===== config.mk =====
export PLATFORM = ihp-sg13g2
export DESIGN_NAME = mandelbrot_pixel_sink
export DESIGN_NICKNAME = d
export VERILOG_FILES = /design/src/rtl/mandelbrot_sink_pkg.sv /design/src/rtl/mandelbrot_byte_fifo.sv /design/src/rtl/mandelbrot_pixel_sink.sv
export SDC_FILE = /design/constraint.sdc
export NUM_CORES = 1
export LEC_CHECK = 0
export BUFFER_PORTS_ARGS = -buffer_cell sg13g2_buf_2
export CORE_MARGIN = 25
export CORE_UTILIZATION = 60
export CTS_BUF_LIST = sg13g2_buf_16
export DETAILED_ROUTE_END_ITERATION = 10
export PLACE_DENSITY = 0.81
export SYNTH_ARGS = -nofsm -noshare
export SYNTH_HDL_FRONTEND = slang
export SYNTH_HIERARCHICAL = 1
export SYNTH_SLANG_ARGS = --single-unit

===== constraint.sdc =====
create_clock -name clk -period 3.61 [get_ports clk]
set_input_delay 0.361 -clock clk [delete_from_list [all_inputs] [get_ports clk]]
set_output_delay 0.361 -clock clk [all_outputs]
set_load 0.01 [all_outputs]

===== src/rtl/mandelbrot_sink_pkg.sv =====
// mandelbrot_sink_pkg
// Shared definitions for the Mandelbrot pixel sink: the sink FSM state
// encoding and the bit layout of one output FIFO entry
// ({eof, eol, sof, odd nibble, even nibble}).
package mandelbrot_sink_pkg;

    typedef enum logic [2:0] {
        IDLE,
        REQ,
        WAIT_START,
        WAIT_DONE,
        CAPTURE,
        DRAIN
    } sink_state_t;

    localparam int DATA_W  = 8;
    localparam int SOF_BIT = 8;
    localparam int EOL_BIT = 9;
    localparam int EOF_BIT = 10;
    localparam int ENTRY_W = 11;

endpackage


===== src/rtl/mandelbrot_byte_fifo.sv =====
// mandelbrot_byte_fifo
// Synchronous FIFO whose head entry sits in a register, so the consumer sees
// flop outputs that hold steady while it stalls.
// Ports:
//   clk, rst        clock, synchronous active-high reset (discards contents)
//   push, push_data write one entry (ignored when full)
//   pop             remove the head entry (ignored when empty)
//   head            registered head entry
//   head_valid      FIFO holds at least one entry
//   count           number of entries held (0..DEPTH)
module mandelbrot_byte_fifo #(
    parameter int DEPTH   = 4,
    parameter int ENTRY_W = 11
) (
    input  logic                       clk,
    input  logic                       rst,
    input  logic                       push,
    input  logic [ENTRY_W-1:0]         push_data,
    input  logic                       pop,
    output logic [ENTRY_W-1:0]         head,
    output logic                       head_valid,
    output logic [$clog2(DEPTH):0]     count
);

    localparam int AW = $clog2(DEPTH);
    localparam int CW = AW + 1;

    logic [ENTRY_W-1:0] mem [DEPTH];
    logic [AW-1:0]      wr_ptr;
    logic [AW-1:0]      rd_ptr;
    logic [AW-1:0]      rd_ptr_next;
    logic [CW-1:0]      count_next;
    logic               do_push;
    logic               do_pop;

    assign do_pop      = pop && (count != '0);
    assign do_push     = push && (count != CW'(DEPTH));
    assign rd_ptr_next = do_pop ? rd_ptr + AW'(1) : rd_ptr;
    assign head_valid  = (count != '0);

    always_comb begin
        count_next = count;
        unique case ({do_push, do_pop})
            2'b10:   count_next = count + CW'(1);
            2'b01:   count_next = count - CW'(1);
            default: count_next = count;
        endcase
    end

    always_ff @(posedge clk) begin
        if (do_push) begin
            mem[wr_ptr] <= push_data;
        end
    end

    // The head register is loaded with whatever will sit at the read pointer
    // after this edge. When that slot is the one being written right now, the
    // array still holds stale data, so the incoming entry is forwarded.
    always_ff @(posedge clk) begin
        if (rst) begin
            wr_ptr <= '0;
            rd_ptr <= '0;
            count  <= '0;
            head   <= '0;
        end else begin
            if (do_push) begin
                wr_ptr <= wr_ptr + AW'(1);
            end
            rd_ptr <= rd_ptr_next;
            count  <= count_next;
            if (count_next != '0) begin
                head <= (do_push && (wr_ptr == rd_ptr_next)) ? push_data
                                                             : mem[rd_ptr_next];
            end
        end
    end

endmodule


===== src/rtl/mandelbrot_pixel_sink.sv =====
// mandelbrot_pixel_sink
// Pulls one pixel at a time from the Mandelbrot engine over its run/running
// handshake, packs pixel pairs into bytes (even x in [3:0], odd x in [7:4])
// and streams them out with start-of-frame / end-of-line / end-of-frame flags.
// A run is only issued while the output FIFO has a free slot, so a stalled
// downstream throttles the engine.
// Optional feature macro: MANDELBROT_SINK_CHECK_EN enables the sticky
// frame_error check of the engine's finished flag against the scan position.
// Ports:
//   clk, rst            clock, synchronous active-high reset
//   start               level; begins one frame when idle
//   busy, frame_done    frame in progress / one-cycle end-of-frame pulse
//   eng_run             engine run request
//   eng_running         engine running status
//   eng_finished        engine finished flag (checked only with the macro)
//   eng_ctr             engine iteration count for the current pixel
//   out_data            packed pixel pair
//   out_sof/eol/eof     flags qualifying out_data
//   out_valid/out_ready output stream handshake
//   frame_error         sticky position-check error
module mandelbrot_pixel_sink
    import mandelbrot_sink_pkg::*;
#(
    parameter int WIDTH      = 320,
    parameter int HEIGHT     = 240,
    parameter int FIFO_DEPTH = 4
) (
    input  logic        clk,
    input  logic        rst,
    input  logic        start,
    output logic        busy,
    output logic        frame_done,
    output logic        eng_run,
    input  logic        eng_running,
    input  logic        eng_finished,
    input  logic [3:0]  eng_ctr,
    output logic [7:0]  out_data,
    output logic        out_sof,
    output logic        out_eol,
    output logic        out_eof,
    output logic        out_valid,
    input  logic        out_ready,
    output logic        frame_error
);

    localparam int XW = (WIDTH  > 1) ? $clog2(WIDTH)  : 1;
    localparam int YW = (HEIGHT > 1) ? $clog2(HEIGHT) : 1;
    localparam int CW = $clog2(FIFO_DEPTH) + 1;
    localparam logic [XW-1:0] X_LAST = XW'(WIDTH - 1);
    localparam logic [YW-1:0] Y_LAST = YW'(HEIGHT - 1);

    sink_state_t        state;
    sink_state_t        state_next;
    logic [XW-1:0]      x;
    logic [YW-1:0]      y;
    logic [3:0]         nibble;
    logic [3:0]         ctr_q;
    logic               at_last_x;
    logic               at_last;
    logic               push;
    logic [ENTRY_W-1:0] push_entry;
    logic [ENTRY_W-1:0] head;
    logic               head_valid;
    logic [CW-1:0]      fifo_count;
    logic               fifo_full;
    logic               pop;
    logic               eof_pop;

    assign at_last_x = (x == X_LAST);
    assign at_last   = at_last_x && (y == Y_LAST);
    assign fifo_full = (fifo_count == CW'(FIFO_DEPTH));
    assign pop       = head_valid && out_ready;
    assign eof_pop   = pop && head[EOF_BIT];

    // The byte is pushed when its odd pixel is captured, so the SOF byte is
    // the one completed at (1,0) and EOL/EOF follow the odd pixel's position.
    always_comb begin
        push_entry                 = '0;
        push_entry[3:0]            = nibble;
        push_entry[7:4]            = ctr_q;
        push_entry[SOF_BIT]        = (x == XW'(1)) && (y == '0);
        push_entry[EOL_BIT]        = at_last_x;
        push_entry[EOF_BIT]        = at_last;
    end

    always_comb begin
        state_next = state;
        eng_run    = 1'b0;
        push       = 1'b0;
        unique case (state)
            IDLE: begin
                if (start) state_next = REQ;
            end
            REQ: begin
                if (!fifo_full) begin
                    eng_run    = 1'b1;
                    state_next = WAIT_START;
                end
            end
            WAIT_START: begin
                if (eng_running) state_next = WAIT_DONE;
            end
            WAIT_DONE: begin
                if (!eng_running) state_next = CAPTURE;
            end
            CAPTURE: begin
                push       = x[0];
                state_next = at_last ? DRAIN : REQ;
            end
            // Leaving on the EOF handshake itself lets busy drop in the same
            // cycle that frame_done pulses.
            DRAIN: begin
                if (eof_pop) state_next = IDLE;
            end
            default: state_next = IDLE;
        endcase
    end

    always_ff @(posedge clk) begin
        if (rst) begin
            state      <= IDLE;
            x          <= '0;
            y          <= '0;
            nibble     <= '0;
            ctr_q      <= '0;
            frame_done <= 1'b0;
        end else begin
            state      <= state_next;
            frame_done <= (state == DRAIN) && eof_pop;
            unique case (state)
                IDLE: begin
                    if (start) begin
                        x      <= '0;
                        y      <= '0;
                        nibble <= '0;
                    end
                end
                WAIT_DONE: begin
                    if (!eng_running) ctr_q <= eng_ctr;
                end
                CAPTURE: begin
                    if (!x[0]) nibble <= ctr_q;
                    if (at_last_x) begin
                        x <= '0;
                        y <= at_last ? '0 : y + YW'(1);
                    end else begin
                        x <= x + XW'(1);
                    end
                end
                default: ;
            endcase
        end
    end

    mandelbrot_byte_fifo #(
        .DEPTH   (FIFO_DEPTH),
        .ENTRY_W (ENTRY_W)
    ) u_fifo (
        .clk        (clk),
        .rst        (rst),
        .push       (push),
        .push_data  (push_entry),
        .pop        (pop),
        .head       (head),
        .head_valid (head_valid),
        .count      (fifo_count)
    );

    assign busy      = (state != IDLE);
    assign out_valid = head_valid;
    assign out_data  = head[DATA_W-1:0];
    assign out_sof   = head[SOF_BIT];
    assign out_eol   = head[EOL_BIT];
    assign out_eof   = head[EOF_BIT];

`ifdef MANDELBROT_SINK_CHECK_EN
    logic frame_error_q;

    // The engine's finished flag must be high exactly on the last pixel.
    always_ff @(posedge clk) begin
        if (rst) begin
            frame_error_q <= 1'b0;
        end else if ((state == IDLE) && start) begin
            frame_error_q <= 1'b0;
        end else if ((state == CAPTURE) && (eng_finished != at_last)) begin
            frame_error_q <= 1'b1;
        end
    end

    assign frame_error = frame_error_q;
`else
    logic unused_eng_finished;
    assign unused_eng_finished = eng_finished;
    assign frame_error         = 1'b0;
`endif

endmodule

==> flow_results.xml, run 1 <==
<?xml version="1.0" encoding="UTF-8"?>
<metrics>
  <group name="yosys">
    <metric name="postSynthAreaPerCell" unit="um^2">20.3</metric>
    <metric name="synth-seq-cells" unit="">91</metric>
    <metric name="synth_ff_type" unit="">dfrbpq_1</metric>
    <metric name="yosysUniqueCellTypes" unit="">39</metric>
    <metric name="yosysWarnings" unit="">4</metric>
    <metric name="share_of_the_yosys_chip_area_belonging_to_registers" unit="%">50.7</metric>
    <metric name="post_synth_inst_count" unit="">434</metric>
    <metric name="synth_area" unit="um^2">8790</metric>
  </group>
  <group name="setup_path">
    <metric name="reg2reg_to" unit="">u_fifo/head[7]$_SDFFE_PP0P_</metric>
    <metric name="cp_data_arrival_time" unit="ps">2180</metric>
    <metric name="critical_path.startpoint_type" unit="">flop</metric>
    <metric name="cp.required" unit="ps">3680</metric>
    <metric name="worst_path_largest_cell_delay" unit="ps">390</metric>
    <metric name="critical_path_s_most_frequent_cell" unit="">o21ai_1</metric>
    <metric name="critical-path-top-delay-family" unit="">compound AO/OA/AOI/OAI gates</metric>
    <metric name="r2r_cells" unit="">10</metric>
    <metric name="endpoint_kind" unit="">flop</metric>
    <metric name="path_cells" unit="">nor3_2 &gt; inv_2 &gt; and2_1 &gt; nand2_1 &gt; o21ai_1 &gt; nand3_1 &gt; a221oi_1 &gt; buf_1 &gt; a22oi_1 &gt; o21ai_1</metric>
    <metric name="criticalPathCategory" unit="">reg2reg</metric>
    <metric name="crit_buf_inv" unit="">2</metric>
    <metric name="ff2ff_setup_slack" unit="ps">1500</metric>
    <metric name="critical_path.reg2reg.startpoint" unit="">u_fifo/count[1]$_SDFF_PP0_</metric>
    <metric name="slowest_stage" unit="">a221oi_1</metric>
    <metric name="worstPathMaxFanout" unit="">8</metric>
  </group>
  <group name="status">
    <metric name="run_status" unit="">finished with violations</metric>
    <metric name="failed_checks" unit="">max-fanout violations</metric>
  </group>
  <group name="die">
    <metric name="floorplan.initialDensity" unit="%">62.3</metric>
    <metric name="fp.dieArea" unit="um^2">29300</metric>
    <metric name="die-height" unit="um">171</metric>
    <metric name="coreArea" unit="um^2">14100</metric>
    <metric name="rows" unit="">31</metric>
    <metric name="tap_cells" unit="">0</metric>
    <metric name="io_pins" unit="">26</metric>
    <metric name="die_w" unit="um">171</metric>
  </group>
  <group name="route">
    <metric name="drt_first_pass_iters" unit="">4</metric>
    <metric name="route.final.wire_length" unit="um">15500</metric>
    <metric name="via_count" unit="">3672</metric>
    <metric name="viasPerCell" unit="">6.42</metric>
    <metric name="ant_nets" unit="">0</metric>
    <metric name="routedWlPerCell" unit="um">27.2</metric>
    <metric name="drc_errors" unit="">0</metric>
    <metric name="drt-initial-drc-count" unit="">200</metric>
  </group>
  <group name="timing">
    <metric name="slew_headroom" unit="%">81.1</metric>
    <metric name="fin_hold_viols" unit="">0</metric>
    <metric name="worst_hold_check_slack" unit="ps">317</metric>
    <metric name="worst_pin_slew" unit="ps">474</metric>
    <metric name="period_share" unit="%">58.4</metric>
    <metric name="unrepaired_setup_endpoints_after_global_routing" unit="">false</metric>
    <metric name="final.setup_skew" unit="ps">4.48</metric>
    <metric name="period_minus_slack" unit="ps">2110</metric>
    <metric name="slew_viol_final" unit="">0</metric>
    <metric name="setup-tns-final" unit="ps">0</metric>
    <metric name="timing.fmax" unit="GHz">0.475</metric>
    <metric name="report.final.setup_viol" unit="">0</metric>
    <metric name="drv_fanout" unit="">1</metric>
  </group>
  <group name="clocking">
    <metric name="cts_made_buffers" unit="">17</metric>
    <metric name="cts_post_setup_buffers_inserted" unit="">0</metric>
    <metric name="cts_root_buf" unit="">buf_16</metric>
    <metric name="cts-hold-fix-buffers" unit="">0</metric>
    <metric name="path_clk_slew" unit="ps">20</metric>
    <metric name="post_cts_resize_count" unit="">0</metric>
    <metric name="clockBufferDepth" unit="">2</metric>
    <metric name="tritoncts_num_sinks" unit="">91</metric>
    <metric name="number_of_h_tree_levels" unit="">4</metric>
    <metric name="insertion_delay" unit="ps">210</metric>
    <metric name="clock_tree_from_tritoncts" unit="">built</metric>
  </group>
  <group name="global_route">
    <metric name="grt_use_metal3" unit="%">10.9</metric>
    <metric name="grtUsagemetal2" unit="%">19.6</metric>
    <metric name="metal4_usage" unit="%">0.295</metric>
    <metric name="grt_start_max_net_pins" unit="">17</metric>
    <metric name="grt_first_pass_wirelength" unit="um">24700</metric>
    <metric name="gr-max-usage-layer" unit="">Metal2</metric>
    <metric name="grt_pass1_vias" unit="">3664</metric>
    <metric name="grt-ovfl-total" unit="">0</metric>
    <metric name="number_of_antenna_violations_at_the_first_check_in_global_routing" unit="">0</metric>
    <metric name="track_usage" unit="%">7.45</metric>
  </group>
  <group name="placement">
    <metric name="io_buffers" unit="">23</metric>
    <metric name="post-dp-hpwl" unit="um">11300</metric>
    <metric name="place.gp.congestion" unit="">0.489</metric>
  </group>
  <group name="power_and_ir_drop">
    <metric name="cellInternalPower" unit="mW">2.07</metric>
    <metric name="pwr-share-seq" unit="%">56.9</metric>
    <metric name="power_switching" unit="mW">0.348</metric>
    <metric name="cellPowerDensity" unit="nW/um^2">234</metric>
    <metric name="p_leak" unit="nW">299</metric>
    <metric name="sw_frac_of_total" unit="%">14.4</metric>
    <metric name="ir_worst_vdd" unit="V">0.00277</metric>
    <metric name="power_frac_clock" unit="%">40.9</metric>
    <metric name="power.combinational.fraction" unit="%">2.2</metric>
  </group>
  <group name="final_layout">
    <metric name="growth_of_design_area_from_synthesis_to_finish" unit="%">17.6</metric>
    <metric name="n_antenna_cell" unit="">0</metric>
    <metric name="layout.cells.most_common_list" unit="">dfrbpq_1 (91), tiehi (91), mux2_1 (44)</metric>
    <metric name="final_layout_size_suffix_gt1_share" unit="%">8.22</metric>
    <metric name="fin_nets" unit="">579</metric>
  </group>
  <group name="hold_path">
    <metric name="hold_path.class" unit="">reg2reg</metric>
    <metric name="min_from" unit="">u_fifo/head[0]$_SDFFE_PP0P_</metric>
    <metric name="hold_path_depth" unit="">2</metric>
    <metric name="worst_hold_path.endpoint" unit="">u_fifo/head[0]$_SDFFE_PP0P_</metric>
  </group>
  <group name="job">
    <metric name="drv.max_cap_violation_count" unit="">0</metric>
  </group>
</metrics>
==> worst max-delay path by stage <==
stage	endpoint	startpoint	cells past startpoint	slack, ps
after floorplan	u_fifo/head[8]$_SDFFE_PP0P_	u_fifo/count[0]$_SDFF_PP0_	10	2150
after global placement	u_fifo/head[10]$_SDFFE_PP0P_	u_fifo/count[1]$_SDFF_PP0_	9	1620
after detailed placement	u_fifo/mem[2][6]$_DFFE_PP_	state[1]$_SDFFE_PP0P_	7	1580
after CTS	u_fifo/mem[2][6]$_DFFE_PP_	state[1]$_SDFFE_PP0P_	7	1520
after global routing	u_fifo/head[4]$_SDFFE_PP0P_	u_fifo/count[1]$_SDFF_PP0_	10	1360
final	u_fifo/head[7]$_SDFFE_PP0P_	u_fifo/count[1]$_SDFF_PP0_	10	1500
==> cell families (layout without fill, tap and decap cells) <==
group	after synthesis	count (layout)	synth area share, %
buffers and inverters	37	86	4.27
and+or+nand+nor	142	142	15.0
DFF	91	91	50.7
muxes	66	66	18.6
other	3	92	0.248
xor gates and xnor gates	10	10	1.65
AOI/OAI and AO/OA	85	85	9.55
==> final cells by class <==
type / instances / area (um^2)
clock buffer: 17 / 771
timing repair buffer: 50 / 405
clock inverter: 5 / 27.2
tie: 92 / 668
fill: 604 / 3770
sequential: 91 / 4460
inverter: 14 / 78.0
multi-input combinational: 303 / 3940
==> worst min-delay path, stage by stage (launching register included) <==
cell and delay [ps]:
dfrbpq_1 170, a22oi_1 60, o21ai_1 50
==> sequential cells by signal, indices dropped and copies added (netlist names) <==
| register | count |
|---|---|
| nibble | 4 |
| u_fifo/head | 11 |
| x | 9 |
| frame_done | 1 |
| state | 3 |
| u_fifo/mem | 44 |
| u_fifo/count | 3 |
| u_fifo/wr_ptr | 2 |
| u_fifo/rd_ptr | 2 |
| ctr_q | 4 |
| y | 8 |
==> metrics by stage <==
stage / utilization, % / power (mW) / setup WS (ps) / cells / instance area (um^2)
4_1_cts: 73.3 / 2.42 / 1520 / 572 / 10300
2_1_floorplan: - / 1.42 / 2150 / 523 / 9440
6_report: 73.3 / 2.42 / 1500 / 572 / 10300
3_3_place_gp: 67.6 / 1.44 / 1620 / 550 / 9550
5_1_grt: 73.3 / 2.47 / 1360 / 572 / 10300
3_5_place_dp: 67.6 / 1.44 / 1580 / 550 / 9550
==> Yosys cell counts (all sizes together) (6+ instances only) <==
library cell	n	area (um^2)
dfrbpq	91	4460
mux2	44	798
o21ai	31	281
a21oi	28	254
nor2	27	200
and2	23	209
buf	23	298
mux4	22	838
a22oi	18	195
nand2	17	127
nand3	16	145
inv	14	78.0
nand2b	12	109
nor3	10	98.0
xnor2	8	116
nand3b	7	88.9
nor2b	7	67.1
nand4	6	65.3
==> metal layers <==
| metal | routed length, um | vias to the layer above | part of all wire [%] |
|---|---|---|---|
| Metal1 | - | 1857 | - |
| Metal2 | 8500 | 1699 | 55 |
| Metal3 | 6350 | 116 | 41 |
| Metal4 | 694 | 0 | 4.5 |
| Metal5 | 0 | - | 0 |
==> power groups by stage <==
stage | combinational, mW | sequential [mW] | clock, mW
2_1_floorplan | 0.0366 | 1.39 | 0
3_3_place_gp | 0.0491 | 1.39 | 0
3_5_place_dp | 0.0499 | 1.39 | 0
4_1_cts | 0.0503 | 1.38 | 0.996
5_1_grt | 0.0595 | 1.38 | 1.03
6_report | 0.0527 | 1.38 | 0.989
(Power assumes the default switching activity.)
==> run 2, diff against run 1 <==
CORE_UTILIZATION = 55   (was 60)
PLACE_DENSITY = 0.78   (was 0.81)
clock period = 1.85 ns   (was 3.61 ns; I/O delays follow)
==> flow_results.xml, run 2 (synthesis gave the netlist of run 1 again) <==
<?xml version="1.0" encoding="UTF-8"?>
<metrics>
  <group name="clocking">
    <metric name="cts_root_buf" unit="">buf_16</metric>
    <metric name="clock_tree_from_tritoncts" unit="">built</metric>
    <metric name="tritoncts_num_sinks" unit="">91</metric>
    <metric name="number_of_h_tree_levels" unit="">4</metric>
    <metric name="cts_made_buffers" unit="">17</metric>
    <metric name="insertion_delay" unit="ps">220</metric>
    <metric name="path_clk_slew" unit="ps">30</metric>
    <metric name="clockBufferDepth" unit="">2</metric>
  </group>
  <group name="timing">
    <metric name="slew_viol_final" unit="">0</metric>
    <metric name="fin_hold_viols" unit="">0</metric>
    <metric name="timing.fmax" unit="GHz">0.572</metric>
    <metric name="drv_fanout" unit="">1</metric>
    <metric name="worst_pin_slew" unit="ps">456</metric>
    <metric name="slew_headroom" unit="%">81.8</metric>
    <metric name="final.setup_skew" unit="ps">10.6</metric>
    <metric name="setup-tns-final" unit="ps">0</metric>
    <metric name="report.final.setup_viol" unit="">0</metric>
    <metric name="period_minus_slack" unit="ps">1750</metric>
    <metric name="period_share" unit="%">94.5</metric>
  </group>
  <group name="power_and_ir_drop">
    <metric name="cellPowerDensity" unit="nW/um^2">453</metric>
    <metric name="p_leak" unit="nW">390</metric>
    <metric name="ir_worst_vdd" unit="V">0.00524</metric>
  </group>
  <group name="global_route">
    <metric name="grt-ovfl-total" unit="">0</metric>
    <metric name="grt_pass1_vias" unit="">3625</metric>
    <metric name="number_of_antenna_violations_at_the_first_check_in_global_routing" unit="">0</metric>
    <metric name="grt_first_pass_wirelength" unit="um">24700</metric>
    <metric name="track_usage" unit="%">6.95</metric>
    <metric name="grt_start_max_net_pins" unit="">17</metric>
  </group>
  <group name="die">
    <metric name="floorplan.initialDensity" unit="%">56.1</metric>
    <metric name="rows" unit="">33</metric>
    <metric name="fp.dieArea" unit="um^2">31100</metric>
    <metric name="io_pins" unit="">26</metric>
    <metric name="coreArea" unit="um^2">15700</metric>
    <metric name="tap_cells" unit="">0</metric>
    <metric name="die-height" unit="um">176</metric>
    <metric name="die_w" unit="um">176</metric>
  </group>
  <group name="route">
    <metric name="viasPerCell" unit="">6.20</metric>
    <metric name="drc_errors" unit="">0</metric>
    <metric name="route.final.wire_length" unit="um">15400</metric>
    <metric name="routedWlPerCell" unit="um">26.5</metric>
    <metric name="ant_nets" unit="">0</metric>
    <metric name="drt-initial-drc-count" unit="">261</metric>
    <metric name="via_count" unit="">3614</metric>
    <metric name="drt_first_pass_iters" unit="">4</metric>
  </group>
  <group name="hold_path">
    <metric name="hold_path.class" unit="">in2reg</metric>
  </group>
  <group name="setup_path">
    <metric name="cp.required" unit="ps">1910</metric>
    <metric name="critical_path.startpoint_type" unit="">flop</metric>
    <metric name="endpoint_kind" unit="">flop</metric>
    <metric name="cp_data_arrival_time" unit="ps">1810</metric>
    <metric name="worstPathMaxFanout" unit="">8</metric>
    <metric name="criticalPathCategory" unit="">reg2reg</metric>
  </group>
  <group name="final_layout">
    <metric name="growth_of_design_area_from_synthesis_to_finish" unit="%">18.8</metric>
    <metric name="largest_register" unit="">u_fifo/mem</metric>
    <metric name="layout.cells.most_common_list" unit="">dfrbpq_1 (91), tiehi (91), mux2_1 (44)</metric>
    <metric name="largest_reg_flops" unit="">44</metric>
    <metric name="fin_nets" unit="">590</metric>
    <metric name="fill_cells" unit="">726</metric>
    <metric name="n_antenna_cell" unit="">0</metric>
    <metric name="largest_registers" unit="">u_fifo/mem x44, u_fifo/head x11, x x9</metric>
    <metric name="final_cell_count_no_fill" unit="">583</metric>
    <metric name="final_layout_size_suffix_gt1_share" unit="%">9.61</metric>
  </group>
  <group name="status">
    <metric name="failed_checks" unit="">max-fanout violations</metric>
    <metric name="run_status" unit="">finished with violations</metric>
  </group>
  <group name="placement">
    <metric name="io_buffers" unit="">23</metric>
    <metric name="post-dp-hpwl" unit="um">11400</metric>
    <metric name="place.gp.congestion" unit="">0.495</metric>
    <metric name="placed_cells" unit="">560</metric>
  </group>
  <group name="job">
    <metric name="drv.max_cap_violation_count" unit="">0</metric>
  </group>
</metrics>
## run 2: changes by cell type in the layout (fill, tap and decap cells not counted), sizes merged
cell,previous run,this run
buf,67,78
## run 2: stage by stage
step | utilization (%) | hold slack (ps) | total power, mW | setup slack (ps) | area [um^2]
floorplan | - | 238 | 2.77 | 395 | 9440
global placement | 61.4 | 309 | 2.80 | 200 | 9630
detailed placement | 61.4 | 313 | 2.80 | 109 | 9630
CTS | 66.4 | 136 | 4.75 | 75.2 | 10400
global route | 66.6 | 138 | 4.84 | -18.3 | 10400
finish | 66.6 | 142 | 4.73 | 101 | 10400
## run 2: worst paths after layout
kind	from	endpoint	slack, ps	cells past startpoint
setup / recovery	u_fifo/count[2]$_SDFF_PP0_	u_fifo/head[9]$_SDFFE_PP0P_	100	11
hold / removal	eng_ctr[2]	ctr_q[2]$_SDFFE_PP0P_	140	3
setup reg to reg	u_fifo/count[2]$_SDFF_PP0_	u_fifo/head[9]$_SDFFE_PP0P_	100	11
hold reg to reg	u_fifo/head[1]$_SDFFE_PP0P_	u_fifo/head[1]$_SDFFE_PP0P_	320	2
## run 2: power by group
group          switching [mW]  internal, mW
combinational          0.0724        0.0304
clock                   0.609          1.33
sequential            0.00875          2.68
## run 2: timing repair
item                       4_1_cts  5_1_grt
hold buffers                     0        0
setup buffers                    0        1
setup endpoints to repair        0       11
resized for setup                0        6
## run 2: layout make-up
type	count	area, um^2	share of cell area (%)
inverter	14	78.0	0.747
multi-input combinational	303	3940	37.7
sequential	91	4460	42.7
timing repair buffer	61	506	4.85
clock buffer	17	771	7.38
tie	92	668	6.39
clock inverter	5	27.2	0.261
## run 2: layer usage
metal | wire (um) | global-route usage (%)
Metal2 | 8610 | 18.6
Metal3 | 6360 | 10.1
Metal4 | 454 | 0.0144
Metal5 | 12 | 0
## run 2: critical path, stage by stage, from the launching register on
cell and delay [ps]:
dfrbpq_1 250, nor3_2 90, inv_2 50, and2_1 180, nand2_1 100, or3_2 190
a21o_1 140, a221oi_1 170, buf_2 130, buf_2 110, a22oi_1 90, o21ai_1 90
==> run 3, diff against run 2 <==
MAX_ROUTING_LAYER = Metal4   (was default)
==> flow_results.xml, run 3 (synthesis gave the netlist of run 1 again) <==
<?xml version="1.0" encoding="UTF-8"?>
<metrics>
  <group name="die">
    <metric name="floorplan.initialDensity" unit="%">56.1</metric>
    <metric name="rows" unit="">33</metric>
    <metric name="fp.dieArea" unit="um^2">31100</metric>
    <metric name="die-height" unit="um">176</metric>
    <metric name="die_w" unit="um">176</metric>
    <metric name="coreArea" unit="um^2">15700</metric>
    <metric name="io_pins" unit="">26</metric>
    <metric name="tap_cells" unit="">0</metric>
  </group>
  <group name="final_layout">
    <metric name="final_cell_count_no_fill" unit="">583</metric>
    <metric name="n_antenna_cell" unit="">0</metric>
    <metric name="final_layout_size_suffix_gt1_share" unit="%">9.61</metric>
    <metric name="layout.cells.most_common_list" unit="">dfrbpq_1 (91), tiehi (91), mux2_1 (44)</metric>
    <metric name="growth_of_design_area_from_synthesis_to_finish" unit="%">18.8</metric>
    <metric name="largest_register" unit="">u_fifo/mem</metric>
    <metric name="largest_reg_flops" unit="">44</metric>
    <metric name="fin_nets" unit="">590</metric>
    <metric name="largest_registers" unit="">u_fifo/mem x44, u_fifo/head x11, x x9</metric>
  </group>
  <group name="setup_path">
    <metric name="ff2ff_setup_slack" unit="ps">130</metric>
    <metric name="critical_path_s_most_frequent_cell" unit="">buf_2</metric>
    <metric name="endpoint_kind" unit="">flop</metric>
    <metric name="cp.required" unit="ps">1910</metric>
    <metric name="slowest_stage" unit="">dfrbpq_1</metric>
    <metric name="critical_path.reg2reg.startpoint" unit="">u_fifo/count[2]$_SDFF_PP0_</metric>
    <metric name="critical_path.startpoint_type" unit="">flop</metric>
    <metric name="r2r_cells" unit="">11</metric>
    <metric name="path_cells" unit="">nor3_2 &gt; inv_2 &gt; and2_1 &gt; nand2_1 &gt; or3_2 &gt; a21o_1 &gt; a221oi_1 &gt; buf_2 &gt; buf_2 &gt; a22oi_1 &gt; o21ai_1</metric>
    <metric name="reg2reg_to" unit="">u_fifo/head[9]$_SDFFE_PP0P_</metric>
    <metric name="worstPathMaxFanout" unit="">8</metric>
    <metric name="worst_path_largest_cell_delay" unit="ps">250</metric>
    <metric name="cp_data_arrival_time" unit="ps">1780</metric>
    <metric name="criticalPathCategory" unit="">reg2reg</metric>
  </group>
  <group name="route">
    <metric name="metal4_length" unit="um">682</metric>
    <metric name="drt-initial-drc-count" unit="">281</metric>
    <metric name="route.final.wire_length" unit="um">15400</metric>
    <metric name="routedWlPerCell" unit="um">26.4</metric>
    <metric name="drc_errors" unit="">0</metric>
    <metric name="drt-metal2-wl" unit="um">8440</metric>
    <metric name="metal3RoutedLength" unit="um">6280</metric>
    <metric name="viasPerCell" unit="">6.19</metric>
    <metric name="ant_nets" unit="">0</metric>
    <metric name="drt_first_pass_iters" unit="">5</metric>
    <metric name="via_count" unit="">3611</metric>
  </group>
  <group name="status">
    <metric name="failed_checks" unit="">max-fanout violations</metric>
    <metric name="run_status" unit="">finished with violations</metric>
  </group>
  <group name="placement">
    <metric name="post-dp-hpwl" unit="um">11400</metric>
    <metric name="worst_slack_at_placement" unit="ps">109</metric>
    <metric name="placed_cells" unit="">560</metric>
    <metric name="place.gp.congestion" unit="">0.609</metric>
    <metric name="io_buffers" unit="">23</metric>
  </group>
  <group name="global_route">
    <metric name="grt_start_max_net_pins" unit="">17</metric>
    <metric name="grt_pass1_vias" unit="">3637</metric>
    <metric name="number_of_antenna_violations_at_the_first_check_in_global_routing" unit="">0</metric>
    <metric name="grt_first_pass_wirelength" unit="um">24800</metric>
    <metric name="track_usage" unit="%">9.64</metric>
    <metric name="grt-ovfl-total" unit="">0</metric>
  </group>
  <group name="clocking">
    <metric name="insertion_delay" unit="ps">210</metric>
    <metric name="cts_made_buffers" unit="">17</metric>
    <metric name="cts-hold-fix-buffers" unit="">0</metric>
    <metric name="path_clk_slew" unit="ps">20</metric>
    <metric name="clock_tree_from_tritoncts" unit="">built</metric>
    <metric name="number_of_h_tree_levels" unit="">4</metric>
    <metric name="tritoncts_num_sinks" unit="">91</metric>
    <metric name="clockBufferDepth" unit="">2</metric>
    <metric name="cts_root_buf" unit="">buf_16</metric>
  </group>
  <group name="timing">
    <metric name="report.final.setup_viol" unit="">0</metric>
    <metric name="slew_viol_final" unit="">0</metric>
    <metric name="period_minus_slack" unit="ps">1720</metric>
    <metric name="period_share" unit="%">93.0</metric>
    <metric name="timing.fmax" unit="GHz">0.581</metric>
    <metric name="fin_hold_viols" unit="">0</metric>
    <metric name="setup_slack" unit="ps">130</metric>
    <metric name="slew_headroom" unit="%">81.7</metric>
    <metric name="final.setup_skew" unit="ps">6.79</metric>
    <metric name="worst_pin_slew" unit="ps">460</metric>
    <metric name="drv_fanout" unit="">1</metric>
  </group>
  <group name="power_and_ir_drop">
    <metric name="p_leak" unit="nW">390</metric>
    <metric name="ir_worst_vdd" unit="V">0.00522</metric>
    <metric name="cellPowerDensity" unit="nW/um^2">452</metric>
  </group>
  <group name="hold_path">
    <metric name="hold_path_depth" unit="">3</metric>
    <metric name="min_from" unit="">eng_ctr[2]</metric>
    <metric name="hold_path.class" unit="">in2reg</metric>
    <metric name="worst_hold_path.endpoint" unit="">ctr_q[2]$_SDFFE_PP0P_</metric>
  </group>
  <group name="job">
    <metric name="drv.max_cap_violation_count" unit="">0</metric>
  </group>
</metrics>
## run 3: cell counts in the layout (fill, tap and decap cells not counted)
No cell type changed its count.
## run 3: layout make-up
class | instances | area, um^2
Clock buffer | 17 | 771
Fill cell | 726 | 5240
Multi-Input combinational cell | 303 | 3940
Tie cell | 92 | 668
Clock inverter | 5 | 27.2
Timing Repair Buffer | 61 | 506
Inverter | 14 | 78.0
Sequential cell | 91 | 4460
## run 3: routing by layer
| metal | part of all wire [%] | vias to the layer above | global-route usage [%] |
|---|---|---|---|
| Metal5 | 0 | - | - |
| Metal4 | 4.4 | 0 | 0.0144 |
| Metal3 | 41 | 117 | 10.1 |
| Metal2 | 55 | 1610 | 18.7 |
| Metal1 | - | 1884 | - |
## run 3: worst max-delay path by stage
stage / from / end / cells past startpoint
2_1_floorplan: u_fifo/count[0]$_SDFF_PP0_ / u_fifo/head[8]$_SDFFE_PP0P_ / 10
4_1_cts: u_fifo/count[2]$_SDFF_PP0_ / u_fifo/head[7]$_SDFFE_PP0P_ / 10
5_1_grt: u_fifo/count[2]$_SDFF_PP0_ / u_fifo/head[9]$_SDFFE_PP0P_ / 11
6_report: u_fifo/count[2]$_SDFF_PP0_ / u_fifo/head[9]$_SDFFE_PP0P_ / 11
3_3_place_gp: u_fifo/count[2]$_SDFF_PP0_ / u_fifo/head[1]$_SDFFE_PP0P_ / 9
3_5_place_dp: u_fifo/count[2]$_SDFF_PP0_ / u_fifo/head[5]$_SDFFE_PP0P_ / 10
## run 3: per-stage QoR
step	hold WS (ps)	power (mW)	TNS (ps)	util [%]	cell area, um^2
final	147	4.72	0	66.6	10400
after global routing	138	4.84	-17.7	66.6	10400
after CTS	136	4.75	0	66.4	10400
after detailed placement	313	2.80	0	61.4	9630
after global placement	309	2.80	0	61.4	9630
after floorplan	238	2.77	0	-	9440
## run 3: repair_timing
item | 4_1_cts | 5_1_grt
gates resized for setup | 0 | 6
setup buffers | 0 | 1
setup endpoints to repair | 0 | 11
## run 3: worst max-delay path: cells and delay by family (launching register included)
kind / cells / cell delay, ps
AO/OA/AOI/OAI: 4 / 480
buffers and inverters: 3 / 280
flip-flops: 1 / 250
AND/OR/NAND/NOR: 4 / 560
## run 3: where the power goes
| group | total [mW] | internal [mW] | switching [mW] |
|---|---|---|---|
| Sequential | 2.68 | 2.68 | 0.00873 |
| Clock | 1.94 | 1.33 | 0.604 |
| Combinational | 0.103 | 0.0304 | 0.0726 |
